===== src/rtl/uart_rx_pkg.sv =====
`default_nettype none
// ============================================================================
//  Package     : uart_rx_pkg
//  Description : Shared types and helpers for the oversampling UART receiver.
//                rx_state_t - receiver FSM states
//                calc_div   - clock cycles per oversample tick (rounded)
//  Revision    : 1.0 - initial release
// ============================================================================
package uart_rx_pkg;

    localparam int OVERSAMPLE_DEFAULT = 16;

    typedef enum logic [1:0] {
        IDLE  = 2'd0,
        START = 2'd1,
        DATA  = 2'd2,
        STOP  = 2'd3
    } rx_state_t;

    // Rounded-to-nearest divider from system clock to oversample tick rate.
    function automatic int calc_div(input int clk_freq, input int baud, input int os);
        return (clk_freq + (baud * os) / 2) / (baud * os);
    endfunction

endpackage
`default_nettype wire


===== src/rtl/uart_baud_tick.sv =====
`default_nettype none
// ============================================================================
//  Module      : uart_baud_tick
//  Description : Clearable clock divider. Emits a one-cycle tick every DIV
//                cycles; i_clear restarts the period so the first tick lands
//                exactly DIV cycles after the clear cycle.
//  Ports       : clk      - system clock
//                rst      - synchronous active-high reset
//                i_clear  - restart the period (tick suppressed this cycle)
//                o_tick   - one-cycle tick
//  Revision    : 1.0 - initial release
// ============================================================================
module uart_baud_tick #(
    parameter int DIV = 27
) (
    input  logic clk,
    input  logic rst,
    input  logic i_clear,
    output logic o_tick
);

    localparam int                c_cnt_w = (DIV > 1) ? $clog2(DIV) : 1;
    localparam logic [c_cnt_w-1:0] c_last  = c_cnt_w'(DIV - 1);

    logic [c_cnt_w-1:0] r_cnt;

    always_ff @(posedge clk) begin
        if (rst || i_clear) begin
            r_cnt <= '0;
        end else if (r_cnt == c_last) begin
            r_cnt <= '0;
        end else begin
            r_cnt <= r_cnt + 1'b1;
        end
    end

    assign o_tick = (r_cnt == c_last) && !i_clear;

endmodule
`default_nettype wire


===== src/rtl/uart_rx_os.sv =====
`default_nettype none
// ============================================================================
//  Module      : uart_rx_os
//  Description : 8N1-style UART receiver, OVERSAMPLE ticks per bit with a
//                2-of-3 majority vote around mid-bit. Flags false starts
//                (silently), framing errors and overruns. Output word is held
//                in a valid/ready register.
//  Ports       : clk         - system clock
//                reset       - synchronous active-high reset
//                ena         - receiver enable (low aborts the frame)
//                rx          - asynchronous serial input, idles high
//                data        - received word, stable while valid
//                valid       - word available
//                ready       - consumer accepts when valid && ready
//                framing_err - one-cycle pulse, stop bit sampled 0
//                overrun_err - one-cycle pulse, good frame while valid high
//                busy        - FSM not in IDLE
//  Revision    : 1.0 - initial release
// ============================================================================
module uart_rx_os
    import uart_rx_pkg::*;
#(
    parameter int DATA_WIDTH = 8,
    parameter int BAUD_RATE  = 115_200,
    parameter int CLK_FREQ   = 50_000_000,
    parameter int OVERSAMPLE = OVERSAMPLE_DEFAULT
) (
    input  logic                  clk,
    input  logic                  reset,
    input  logic                  ena,
    input  logic                  rx,
    output logic [DATA_WIDTH-1:0] data,
    output logic                  valid,
    input  logic                  ready,
    output logic                  framing_err,
    output logic                  overrun_err,
    output logic                  busy
);

    localparam int c_div   = calc_div(CLK_FREQ, BAUD_RATE, OVERSAMPLE);
    localparam int c_mid   = OVERSAMPLE / 2;
    localparam int c_k_w   = $clog2(OVERSAMPLE);
    localparam int c_bit_w = (DATA_WIDTH > 1) ? $clog2(DATA_WIDTH) : 1;

    // Vote window sits at k = M-1, M, M+1; k = OVERSAMPLE-1 ends the bit.
    localparam logic [c_k_w-1:0]   c_k_vote0 = c_k_w'(c_mid - 1);
    localparam logic [c_k_w-1:0]   c_k_vote1 = c_k_w'(c_mid);
    localparam logic [c_k_w-1:0]   c_k_vote2 = c_k_w'(c_mid + 1);
    localparam logic [c_k_w-1:0]   c_k_end   = c_k_w'(OVERSAMPLE - 1);
    localparam logic [c_bit_w-1:0] c_bit_last = c_bit_w'(DATA_WIDTH - 1);

    // Synchronizer and edge history
    logic r_sync1;
    logic r_rx_s;
    logic r_rx_prev;

    // Receiver state
    rx_state_t             r_state;
    logic [c_k_w-1:0]      r_k;
    logic [c_bit_w-1:0]    r_bit;
    logic [1:0]            r_vote;
    logic [DATA_WIDTH-1:0] r_shift;
    logic                  r_armed;

    // Output register
    logic [DATA_WIDTH-1:0] r_data;
    logic                  r_valid;
    logic                  r_framing_err;
    logic                  r_overrun_err;

    logic       w_edge;
    logic       w_start;
    logic       w_clear;
    logic       w_tick;
    logic [1:0] w_vote_sum;
    logic       w_maj;
    logic       w_accept;

    always_ff @(posedge clk) begin
        if (reset) begin
            r_sync1   <= 1'b1;
            r_rx_s    <= 1'b1;
            r_rx_prev <= 1'b1;
        end else begin
            r_sync1   <= rx;
            r_rx_s    <= r_sync1;
            r_rx_prev <= r_rx_s;
        end
    end

    assign w_edge   = r_rx_prev & ~r_rx_s;
    assign w_start  = ena & r_armed & w_edge & (r_state == IDLE);
    // Divider restarts on the accepted edge so tick k=0 is DIV cycles later.
    assign w_clear  = ~ena | w_start;
    assign w_accept = r_valid & ready;

    // Two earlier votes (0..2) plus the current sample; bit 1 set means >= 2.
    assign w_vote_sum = r_vote + {1'b0, r_rx_s};
    assign w_maj      = w_vote_sum[1];

    uart_baud_tick #(
        .DIV (c_div)
    ) u_baud_tick (
        .clk     (clk),
        .rst     (reset),
        .i_clear (w_clear),
        .o_tick  (w_tick)
    );

    always_ff @(posedge clk) begin
        if (reset) begin
            r_state       <= IDLE;
            r_k           <= '0;
            r_bit         <= '0;
            r_vote        <= '0;
            r_shift       <= '0;
            r_armed       <= 1'b1;
            r_data        <= '0;
            r_valid       <= 1'b0;
            r_framing_err <= 1'b0;
            r_overrun_err <= 1'b0;
        end else begin
            r_framing_err <= 1'b0;
            r_overrun_err <= 1'b0;

            if (w_accept) begin
                r_valid <= 1'b0;
            end

            // After a framing error the line must be seen idle before a new
            // falling edge is trusted, so a held break cannot retrigger.
            if (r_rx_s) begin
                r_armed <= 1'b1;
            end

            if (!ena) begin
                r_state <= IDLE;
            end else begin
                case (r_state)
                    IDLE: begin
                        if (w_start) begin
                            r_state <= START;
                            r_k     <= '0;
                            r_bit   <= '0;
                            r_vote  <= '0;
                        end
                    end
                    default: begin
                        if (w_tick) begin
                            r_k <= (r_k == c_k_end) ? '0 : r_k + 1'b1;

                            if (r_k == c_k_vote0) begin
                                r_vote <= {1'b0, r_rx_s};
                            end else if (r_k == c_k_vote1) begin
                                r_vote <= w_vote_sum;
                            end

                            case (r_state)
                                START: begin
                                    if ((r_k == c_k_vote2) && w_maj) begin
                                        r_state <= IDLE;       // false start
                                    end else if (r_k == c_k_end) begin
                                        r_state <= DATA;
                                    end
                                end
                                DATA: begin
                                    if (r_k == c_k_vote2) begin
                                        r_shift <= {w_maj, r_shift[DATA_WIDTH-1:1]};
                                    end
                                    if (r_k == c_k_end) begin
                                        if (r_bit == c_bit_last) begin
                                            r_state <= STOP;
                                        end else begin
                                            r_bit <= r_bit + 1'b1;
                                        end
                                    end
                                end
                                STOP: begin
                                    // Decide at mid-stop to leave margin for a
                                    // back-to-back start edge.
                                    if (r_k == c_k_vote2) begin
                                        r_state <= IDLE;
                                        if (w_maj) begin
                                            if (!r_valid || w_accept) begin
                                                r_data  <= r_shift;
                                                r_valid <= 1'b1;
                                            end else begin
                                                r_overrun_err <= 1'b1;
                                            end
                                        end else begin
                                            r_framing_err <= 1'b1;
                                            r_armed       <= 1'b0;
                                        end
                                    end
                                end
                                default: ;
                            endcase
                        end
                    end
                endcase
            end
        end
    end

    assign data        = r_data;
    assign valid       = r_valid;
    assign framing_err = r_framing_err;
    assign overrun_err = r_overrun_err;
    assign busy        = (r_state != IDLE);

endmodule
`default_nettype wire

===== config.mk =====
export PLATFORM = asap7
export DESIGN_NAME = uart_rx_os
export DESIGN_NICKNAME = d
export VERILOG_FILES = /design/src/rtl/uart_rx_pkg.sv /design/src/rtl/uart_baud_tick.sv /design/src/rtl/uart_rx_os.sv
export SDC_FILE = /design/constraint.sdc
export NUM_CORES = 1
export LEC_CHECK = 0
export ABC_CLOCK_PERIOD_IN_PS = 290
export BUFFER_PORTS_ARGS = -buffer_cell BUFx4_ASAP7_75t_R
export CORE_MARGIN = 2
export CORE_UTILIZATION = 47
export CORNER = BC
export DETAILED_ROUTE_END_ITERATION = 7
export PLACE_DENSITY = 0.7
export SLEW_MARGIN = 20
export SYNTH_ARGS = -nofsm -noshare
export SYNTH_HDL_FRONTEND = slang
export SYNTH_SLANG_ARGS = --single-unit

===== constraint.sdc =====
# times in ps, capacitances in fF
create_clock -name clk -period 290 [get_ports clk]
set_clock_uncertainty 5 [all_clocks]
set_input_delay 43.5 -clock clk [delete_from_list [all_inputs] [get_ports clk]]
set_output_delay 43.5 -clock clk [all_outputs]
set_load 1 [all_outputs]

==> flow_metrics.tcl, run 1 <==
set metrics [dict create \
    initial_core_util_pct 49.18 \
    syn-instance-count 226 \
    fin_nets 243 \
    final_common_cell "DFFHQNx1" \
    wl_per_cell_um 1.593 \
    post_dp_cell_area_um2 30.73 \
    startpoint "u_baud_tick.r_cnt[3]$_SDFF_PP0_" \
    grtUsagem4_pct 1.733 \
    crit_top_cell "OR5x1" \
    critPathCaptureType "flip-flop" \
    worstMarginPinSlew_ps 98.99 \
    via_count 1926 \
    hold_viol_final 0 \
    rsz0062_at_grt "no" \
    fp.dieH_um 11.82 \
    hp-class "in -> reg" \
    cts-root-buf "BUFx2" \
    first_iter_violations 89 \
    m3_usage_pct 7.708 \
    dp_hpwl_um 339.5 \
    status "completed" \
    clk_pin_slew_ps 28 \
    grt.total_usage_pct 4.231 \
    first_pass_iters 3 \
    async_reset_ff_share_pct 0 \
    core_area_um2 58.38 \
    cts_hold_buf 0 \
    worstReg2RegEnd "data[3]$_SDFFE_PP0P_" \
    first_global_vias 1758 \
    cpLargestDelayFamily "simple AND/OR/NAND/NOR gates" \
    power_mw 0.3454 \
    rrSetupSlack_ps 47 \
    syn_nets 231 \
    path_class "reg -> reg" \
    reg2regPathDepth 5 \
    crit_slowest_cell "OR5x1" \
    fin_area_um2 31.52 \
    final_cells 295 \
    clk_latency_ps 40 \
    cts_buffers 5 \
    antenna_cells 0 \
    synth.distinct_cells 34 \
    htreeDepth 2 \
    cts_sinks 39 \
    max-cap-violations 0 \
    drv_slew 0 \
    grt_max_degree 31 \
    design.portCount 17 \
    cp.depth 5 \
    worst_setup_path_start_kind "flip-flop" \
    fmax_ghz 4.120 \
    worstPathRequired_ps 316 \
    area_growth_pct 9.802 \
    grtUsagem2_pct 10.06 \
    setup.worst_path.end "data[3]$_SDFFE_PP0P_" \
    ys_seq_area_share_pct 39.61 \
    top_usage_layer "M2" \
    drc 0 \
    yosys_warnings 1 \
    post_cts_resized 0 \
    crit_buf_inv 0 \
    cts_setup_buffers 0 \
    cellLeakagePower_nw 20.07 \
    fill_cells 331 \
    finalSetupTns_ps 0 \
    multi_input_area_um2 14.30 \
    layout_common_cells "DFFHQNx1 (39), INVx1 (37), NAND2x1 (24), OA211x2 (17), BUFx4 (16)" \
    critPathMaxStageDelay_ps 72 \
    seqCellArea_um2 11.37 \
    cts_tree "built" \
    slew_headroom_pct 69.07 \
    crit_arrival_ps 269 \
    antenna_left 0 \
    numPortBuffers 16 \
    syn_area_per_cell_um2 0.1270 \
    place_congestion 0.5287 \
    overflow 0 \
    rows 28 \
    dieWidth_um 11.82 \
    grt_pass1_wl_um 786 \
    setup_violations 0 \
    r2r_start "u_baud_tick.r_cnt[3]$_SDFF_PP0_" \
    fp.dieArea_um2 139.6 \
    drive_above_1_share_pct 32.22 \
    finalCritPeriodShare_pct 83.69 \
    crit_path_max_fanout 16 \
    synth_ff_type "DFFHQNx1" \
    netlist_area_um2 28.71 \
    period_needed_ps 242.7 \
    p_per_area_mw_per_mm2 10960 \
    peakVddDrop_mv 2.702 \
    crit_chain "OR2x2, OR5x1, OR5x1, NAND2x1, OA211x2" \
    vias_per_cell 6.529 \
    dp.cells 287 \
    ys_ff_latch 39 \
    cts_max_path_buffers 2 \
    drt_wl_total_um 470 \
]
==> through the flow <==
step / util [%] / setup slack, ps / hold WS, ps
5_1_grt: 54.00 / 43.88 / 9.951
3_5_place_dp: 52.65 / 41.48 / 25.80
3_3_place_gp: 52.65 / 44.81 / 25.89
2_1_floorplan: - / 73.68 / 25.38
4_1_cts: 54.00 / 50.69 / 10.75
6_report: 54.00 / 47.30 / 11.22
==> layer usage <==
layer  vias up  wire (um)
M2        1009        198
M5           0         13
M7           -          0
M4          24         44
M1         794          -
M3          99        213
M6           0          0
==> worst register-to-register path: cells and delay by family, from the launching register on <==
kind | cells | stage delay, ps
AOI/OAI and AO/OA | 1 | 21
and+or+nand+nor | 4 | 158
DFF | 1 | 50
==> state kept, by name, summed over array words and instances, names as in the netlist <==
| register | flops |
|---|---|
| valid | 1 |
| r_state | 2 |
| r_sync1 | 1 |
| r_k | 4 |
| r_bit | 3 |
| r_shift | 8 |
| r_rx_prev | 1 |
| r_rx_s | 1 |
| r_vote | 2 |
| data | 8 |
| framing_err | 1 |
| u_baud_tick.r_cnt | 5 |
| overrun_err | 1 |
| r_armed | 1 |
==> worst min path at each step <==
stage                     slack (ps)  cells past startpoint                from                   to
final                             11                      2               reset  r_k[1]$_SDFFE_PP0P_
after global placement            26                      1  r_sync1$_SDFF_PP1_    r_rx_s$_SDFF_PP1_
after CTS                         11                      2               reset  r_k[1]$_SDFFE_PP0P_
after global routing              10                      2               reset  r_k[1]$_SDFFE_PP0P_
after detailed placement          26                      1  r_sync1$_SDFF_PP1_    r_rx_s$_SDFF_PP1_
after floorplan                   25                      1  r_sync1$_SDFF_PP1_    r_rx_s$_SDFF_PP1_
==> cell families (layout without fill, tap and decap cells) <==
kind of cell,count (synthesis),in the layout,synth area share (%)
AND/OR/NAND/NOR,87,87,28.95
buffers and inverters,50,63,10.56
AO/OA/AOI/OAI,46,46,18.64
flip-flops,39,39,39.61
XOR/XNOR,4,4,2.235
==> report_power, final <==
group          leakage, nW  internal [mW]  switching, mW
Combinational         13.2        0.00660        0.00875
Clock                0.582         0.0569         0.0692
Sequential            6.29          0.202        0.00152
Total                 20.1          0.266         0.0795
==> cells in the mapped netlist (all sizes together) (4+ instances only) <==
cell type	count	area, um^2
DFFHQN	39	11.37
INV	37	1.618
NAND2	24	2.100
OA211	17	1.983
BUF	13	1.414
AND2	10	0.8748
AND3	10	0.8748
NOR2	9	0.7873
AO21	7	0.6124
OA21	7	0.7144
OR3	7	0.6561
OR4	7	0.7582
OR2	6	0.5540
AND4	4	0.4082
AND5	4	0.4666
AOI21	4	0.4666
==> layout make-up <==
class,count,share of cell area (%)
sequential,39,36.08
multi-input combinational,137,45.37
timing repair buffer,18,5.735
clock buffer,7,2.266
tap,56,5.180
clock inverter,1,0.2313
inverter,37,5.134
Power figures use the tool's default switching activity.
==> run 2, diff against run 1 <==
--- a/config.mk
+++ b/config.mk
@@ -5,13 +5,14 @@
 export SDC_FILE = /design/constraint.sdc
 export NUM_CORES = 1
 export LEC_CHECK = 0
-export ABC_CLOCK_PERIOD_IN_PS = 290
+export ABC_AREA = 1
+export ABC_CLOCK_PERIOD_IN_PS = 198
 export BUFFER_PORTS_ARGS = -buffer_cell BUFx4_ASAP7_75t_R
 export CORE_MARGIN = 2
 export CORE_UTILIZATION = 47
 export CORNER = BC
 export DETAILED_ROUTE_END_ITERATION = 7
-export PLACE_DENSITY = 0.7
+export PLACE_DENSITY = 0.72
 export SLEW_MARGIN = 20
 export SYNTH_ARGS = -nofsm -noshare
 export SYNTH_HDL_FRONTEND = slang
==> constraint.sdc (replaced) <==
# times in ps, capacitances in fF
create_clock -name clk -period 198 [get_ports clk]
set_clock_uncertainty 5 [all_clocks]
set_input_delay 29.7 -clock clk [delete_from_list [all_inputs] [get_ports clk]]
set_output_delay 29.7 -clock clk [all_outputs]
set_load 1 [all_outputs]
==> run 2 against run 1 <==
Net effect: combinational power up 140%; hold slack better by 2.5 ps; area after synthesis up 14%; maximum frequency up 27%; synthesized cell count up 15%; sequential share of layout area down 5.8 points; clock power up 94%; first-iteration DRC count down 75%; utilization up 2.3 points; cell count up 19%; non-clock buffer count up 15; global-route usage down 0.051 points; critical endpoint is now r_bit[2]$_SDFFE_PP0P_; highest routed layer unchanged.
==> flow_metrics.tcl, run 2 <==
set metrics [dict create \
    drv_slew 0 \
    cts_tree "built" \
    wirelength_m2_um 220 \
    yosys.area.top_type_share_pct 34.62 \
    grt_pass1_wl_um 849 \
    cellLeakagePower_nw 23.91 \
    fin_area_um2 37.70 \
    yosys.area_share.simple_pct 29.92 \
    crit_slowest_cell "DFFHQNx1" \
    synth_comb_area_leader "simple AND/OR/NAND/NOR gates" \
    drive_above_1_share_pct 28.42 \
    core_area_um2 66.92 \
    yosysTopAreaCell "DFFHQNx1" \
    period_needed_ps 191.5 \
    p_per_area_mw_per_mm2 15390 \
    syn_area_per_cell_um2 0.1263 \
    hp-start "rx" \
    crit_arrival_ps 215 \
    area_growth_pct 14.78 \
    fill_cells 360 \
    crit_top_cell "NAND2x2" \
    numPortBuffers 16 \
    grt_max_degree 17 \
    first_iter_violations 22 \
    synthAdderAreaFrac_pct 0 \
    layout_common_cells "INVx1 (46), DFFHQNx1 (36), AOI21x1 (26), NOR2x1 (24), OAI21x1 (22)" \
    via_count 2022 \
    antenna_left 0 \
    reg2regPathDepth 8 \
    fin_nets 296 \
    multi_input_area_um2 18.08 \
    dieWidth_um 12.36 \
    slew_headroom_pct 76.44 \
    place_congestion 0.5477 \
    drt_wl_total_um 494 \
    wl_m3_um 232 \
    synth.top_cells.by_count "INVx1 (46), DFFHQNx1 (39), AOI21x1 (26), NOR2x1 (25), OAI21x1 (22)" \
    vias_per_cell 5.744 \
    hold_viol_final 0 \
    ys_seq_area_share_pct 34.62 \
    r2r_start "u_baud_tick.r_cnt[3]$_SDFF_PP0_" \
    netlist_area_um2 32.85 \
    setup_violations 0 \
    dp_hpwl_um 387.2 \
    rrSetupSlack_ps 6 \
    hp-class "in -> reg" \
    cts-root-buf "BUFx2" \
    crit_chain "INVx1, NAND2x1, NOR3x1, NAND2x2, NAND2x2, BUFx6f, AO21x1, AOI21x1" \
    synth_ff_type "DFFHQNx1" \
    synth.distinct_cells 25 \
    clk_latency_ps 40 \
    clk_pin_slew_ps 27 \
    finalSetupTns_ps 0 \
    synth_compound_gate_area_share_pct 23.30 \
    final_common_cell "INVx1" \
    htreeDepth 2 \
    fmax_ghz 5.222 \
    first_global_vias 1891 \
    max-cap-violations 0 \
    status "completed" \
    path_class "reg -> reg" \
    critPathCaptureType "flip-flop" \
    rsz0062_at_grt "no" \
    first_pass_iters 2 \
    synth_xor_area_share_pct 1.465 \
    cts_buffers 5 \
    crit_path_max_fanout 8 \
    antenna_cells 0 \
    fp.dieH_um 12.36 \
    worstMarginPinSlew_ps 75.40 \
    async_reset_ff_share_pct 0 \
    post_dp_cell_area_um2 36.28 \
    startpoint "u_baud_tick.r_cnt[3]$_SDFF_PP0_" \
    fp.dieArea_um2 152.8 \
    worstReg2RegEnd "r_bit[2]$_SDFFE_PP0P_" \
    design.portCount 17 \
    worst_setup_path_start_kind "flip-flop" \
    drc 0 \
    critPathMaxStageDelay_ps 44 \
    initial_core_util_pct 49.09 \
    wl_m4_um 29 \
    synth.most_common_cell "INVx1" \
    overflow 0 \
    cts_max_path_buffers 2 \
    wl_per_cell_um 1.403 \
    ys_ff_latch 39 \
    seqCellArea_um2 11.42 \
    grt.total_usage_pct 4.179 \
    yosys_warnings 1 \
    rows 30 \
    peakVddDrop_mv 5.511 \
    syn_nets 265 \
    syn-instance-count 260 \
    holdPathStages 3 \
    worstPathRequired_ps 221 \
    finalCritPeriodShare_pct 96.72 \
    min_to "r_sync1$_SDFF_PP1_" \
    cts_sinks 39 \
    yosys-top-cells-area "DFFHQNx1 (35%), AOI21x1 (9.2%), OAI21x1 (7.8%)" \
]
==> run 2: cell types whose count changed in the layout (fill, tap and decap cells not counted), sizes merged, moves of 3 or more <==
cell / delta
INV: +11
OR2: -5
OR3: -7
AO221: -3
OR5: -3
OR4: -7
OAI21: +20
AOI21: +22
BUF: +16
NAND3: +13
AND5: -4
OA211: -17
NOR2: +19
==> run 2: power by group <==
part / total, mW / internal, mW / switching, mW
Sequential: 0.299 / 0.297 / 0.00188
Combinational: 0.0376 / 0.0143 / 0.0233
Clock: 0.244 / 0.142 / 0.102
Total: 0.580 / 0.453 / 0.127
==> run 2: area by class of cell <==
cell class                      instances  share of cell area [%]
Multi-Input combinational cell        163                   47.95
Tap cell                               60                   4.640
Sequential cell                        39                   30.28
Timing Repair Buffer                   33                   8.391
Clock buffer                            8                   2.939
Inverter                               49                   5.800
==> run 2: what timing repair did <==
item | 4_1_cts | 5_1_grt
endpoints found under the hold margin | 0 | 1
endpoints found under the setup margin | 0 | 14
setup buffers | 0 | 1
resized for setup | 0 | 5
hold buffers | 0 | 1
==> run 2: worst max-delay path by stage <==
stage | endpoint | slack [ps] | cells after the start
final | r_bit[2]$_SDFFE_PP0P_ | 6 | 8
after global routing | data[3]$_SDFFE_PP0P_ | 0.7 | 8
after CTS | r_bit[2]$_SDFFE_PP0P_ | 2 | 7
after detailed placement | r_vote[1]$_SDFFE_PP0P_ | 5 | 8
after global placement | valid$_SDFF_PP0_ | 6 | 7
after floorplan | r_bit[2]$_SDFFE_PP0P_ | 10 | 7
==> run 2: kinds of logic (layout without fill, tap and decap cells) <==
group / Yosys count / count (layout)
AND/OR/NAND/NOR: 92 / 92
AO/OA/AOI/OAI: 68 / 68
buffers and inverters: 58 / 90
flip-flops: 39 / 39
XOR/XNOR: 3 / 3
==> run 2: through the flow <==
step           hold WS [ps]  util, %  worst slack [ps]  power (mW)  std cells
2_1_floorplan         25.38        -             9.557      0.3409        260
3_3_place_gp          25.70    54.20             5.791      0.3474        342
3_5_place_dp          25.83    54.20             4.624      0.3477        342
4_1_cts               1.059    55.86             2.379      0.5824        350
5_1_grt               11.63    56.34            0.7076      0.5924        352
6_report              13.67    56.34             6.492      0.5804        352
==> run 2: critical path: cells and delay by family, from the launching register on <==
kind                   cells  cell delay (ps)
buffers and inverters      2               34
AOI/OAI and AO/OA          2               25
DFF                        1               44
and+or+nand+nor            4               69
==> run 2: metal layers <==
metal | track usage [%] | vias up | share of wire (%)
M3 | 7.837 | 54 | 47
M6 | 0 | 0 | 0
M1 | - | 882 | -
M5 | 1.019 | 0 | 2.0
M4 | 1.518 | 17 | 5.9
M2 | 9.972 | 1069 | 45
M7 | 0 | - | 0
==> run 3, diff against run 2 <==
--- a/config.mk
+++ b/config.mk
@@ -13,7 +13,6 @@
 export CORNER = BC
 export DETAILED_ROUTE_END_ITERATION = 7
 export PLACE_DENSITY = 0.72
-export SLEW_MARGIN = 20
 export SYNTH_ARGS = -nofsm -noshare
 export SYNTH_HDL_FRONTEND = slang
 export SYNTH_SLANG_ARGS = --single-unit
==> constraint.sdc (replaced) <==
# times in ps, capacitances in fF
create_clock -name clk -period 198 [get_ports clk]
set_clock_uncertainty 5 [all_clocks]
set_input_delay 9.9 -clock clk [delete_from_list [all_inputs] [get_ports clk]]
set_output_delay 9.9 -clock clk [all_outputs]
set_load 1 [all_outputs]
==> run 3 against run 2 <==
Net effect: non-clock buffer count increased by 3; power decreased by 12%; register-to-register slack worse by 3 ps; clock power fell by 28%; largest cell class unchanged.
==> flow_metrics.tcl, run 3 (synthesis gave the netlist of run 2 again) <==
set metrics [dict create \
    slew_headroom_pct 77.11 \
    grt.total_usage_pct 4.189 \
    vias_per_cell 5.763 \
    rsz0062_at_grt "yes" \
    drive_above_1_share_pct 28.23 \
    hp-start "reset" \
    drv_slew 0 \
    hold_viol_final 0 \
    cts_buffers 5 \
    design.portCount 17 \
    antenna_left 0 \
    grt_pass1_wl_um 840 \
    rows 30 \
    final_common_cell "INVx1" \
    fin_nets 299 \
    htreeDepth 2 \
    worst_setup_path_start_kind "flip-flop" \
    place_congestion 0.5284 \
    peakVddDrop_mv 3.266 \
    area_growth_pct 13.94 \
    setup_violations 0 \
    hp-class "in -> reg" \
    cts-root-buf "BUFx2" \
    cts_max_path_buffers 2 \
    numPortBuffers 16 \
    finalCritPeriodShare_pct 97.98 \
    power_mw 0.5122 \
    fin_util_pct 55.93 \
    top_usage_layer "M2" \
    r2r_start "r_k[1]$_SDFFE_PP0P_" \
    crit_arrival_ps 221 \
    grtUsagem4_pct 1.413 \
    via_count 2040 \
    worstPathRequired_ps 225 \
    status "completed" \
    grt_max_degree 17 \
    p_per_area_mw_per_mm2 13690 \
    first_pass_iters 2 \
    cts_tree "built" \
    max-cap-violations 0 \
    cellLeakagePower_nw 23.58 \
    initial_core_util_pct 49.09 \
    period_needed_ps 194.0 \
    worstMarginPinSlew_ps 73.24 \
    core_area_um2 66.92 \
    dp_hpwl_um 380.3 \
    whs_ps 6.343 \
    fp.dieH_um 12.36 \
    antenna_cells 0 \
    cts_sinks 39 \
    crit_path_max_fanout 16 \
    critPathCaptureType "flip-flop" \
    clk_latency_ps 40 \
    path_class "reg -> reg" \
    fp.dieArea_um2 152.8 \
    drt_wl_total_um 489 \
    wl_per_cell_um 1.381 \
    drc 0 \
    first_global_vias 1923 \
    overflow 0 \
    layout_common_cells "INVx1 (46), DFFHQNx1 (37), AOI21x1 (26), NOR2x1 (24), OAI21x1 (22)" \
    startpoint "r_k[1]$_SDFFE_PP0P_" \
    fmax_ghz 5.154 \
    dieWidth_um 12.36 \
    m3_usage_pct 7.998 \
    grtUsagem2_pct 9.651 \
    first_iter_violations 64 \
    clk_pin_slew_ps 28 \
]
==> run 3: changes by cell type in the layout (fill, tap and decap cells not counted) <==
cell,delta
DFFHQNx1,+1
BUFx24,-1
DFFHQNx2,-1
INVx5,+1
NAND2x1,+1
NAND2x2,-1
BUFx2,+3
BUFx3,-1
==> run 3: worst paths after layout <==
| kind | slack (ps) | cells after the start | to |
|---|---|---|---|
| max | 4 | 7 | r_shift[5]$_SDFFE_PP0P_ |
| max reg2reg | 4 | 7 | r_shift[5]$_SDFFE_PP0P_ |
| min | 6 | 4 | r_vote[1]$_SDFFE_PP0P_ |
| min reg2reg | 27 | 1 | r_rx_s$_SDFF_PP1_ |
==> run 3: final cells by class <==
type,instances,area [um^2]
tap,60,1.750
clock buffer,6,0.5978
sequential,39,11.40
clock inverter,1,0.1021
timing repair buffer,36,3.368
fill,359,29.50
multi-input combinational,163,18.02
inverter,49,2.187
==> run 3: metal layers <==
metal / wire length, um / up-vias
M7: 0 / -
M6: 0 / 0
M5: 14 / 0
M4: 30 / 16
M3: 231 / 67
M2: 212 / 1070
M1: - / 887
==> run 3: what timing repair did <==
item,4_1_cts,5_1_grt
endpoints found under the hold margin,16,0
setup buffers,0,2
hold buffers,5,0
resized for setup,0,3
setup endpoints to repair,0,8
==> run 3: through the flow <==
step	area [um^2]	setup slack (ps)	setup TNS, ps	instances
final	37.43	3.991	0	354
after global routing	37.43	-1.777	-1.777	354
after CTS	37.16	3.542	0	352
after detailed placement	36.10	4.867	0	340
after global placement	36.10	5.619	0	340
after floorplan	32.85	9.557	0	260
==> run 3: worst max-delay path, stage by stage (launching register included) <==
cell and delay [ps]:
DFFHQNx1 49, INVx1 14, NOR2x1 11, AND2x4 20
AND3x1 24, NAND2x2 25, AOI21x1 14, OA21x2 17
==> run 3: report_power, final <==
| part | total [mW] | leakage, nW | internal [mW] | switching (mW) |
|---|---|---|---|---|
| Combinational | 0.0384 | 16.7 | 0.0148 | 0.0235 |
| Sequential | 0.299 | 6.36 | 0.297 | 0.00184 |
| Clock | 0.175 | 0.527 | 0.0729 | 0.102 |
| Total | 0.512 | 23.6 | 0.385 | 0.128 |
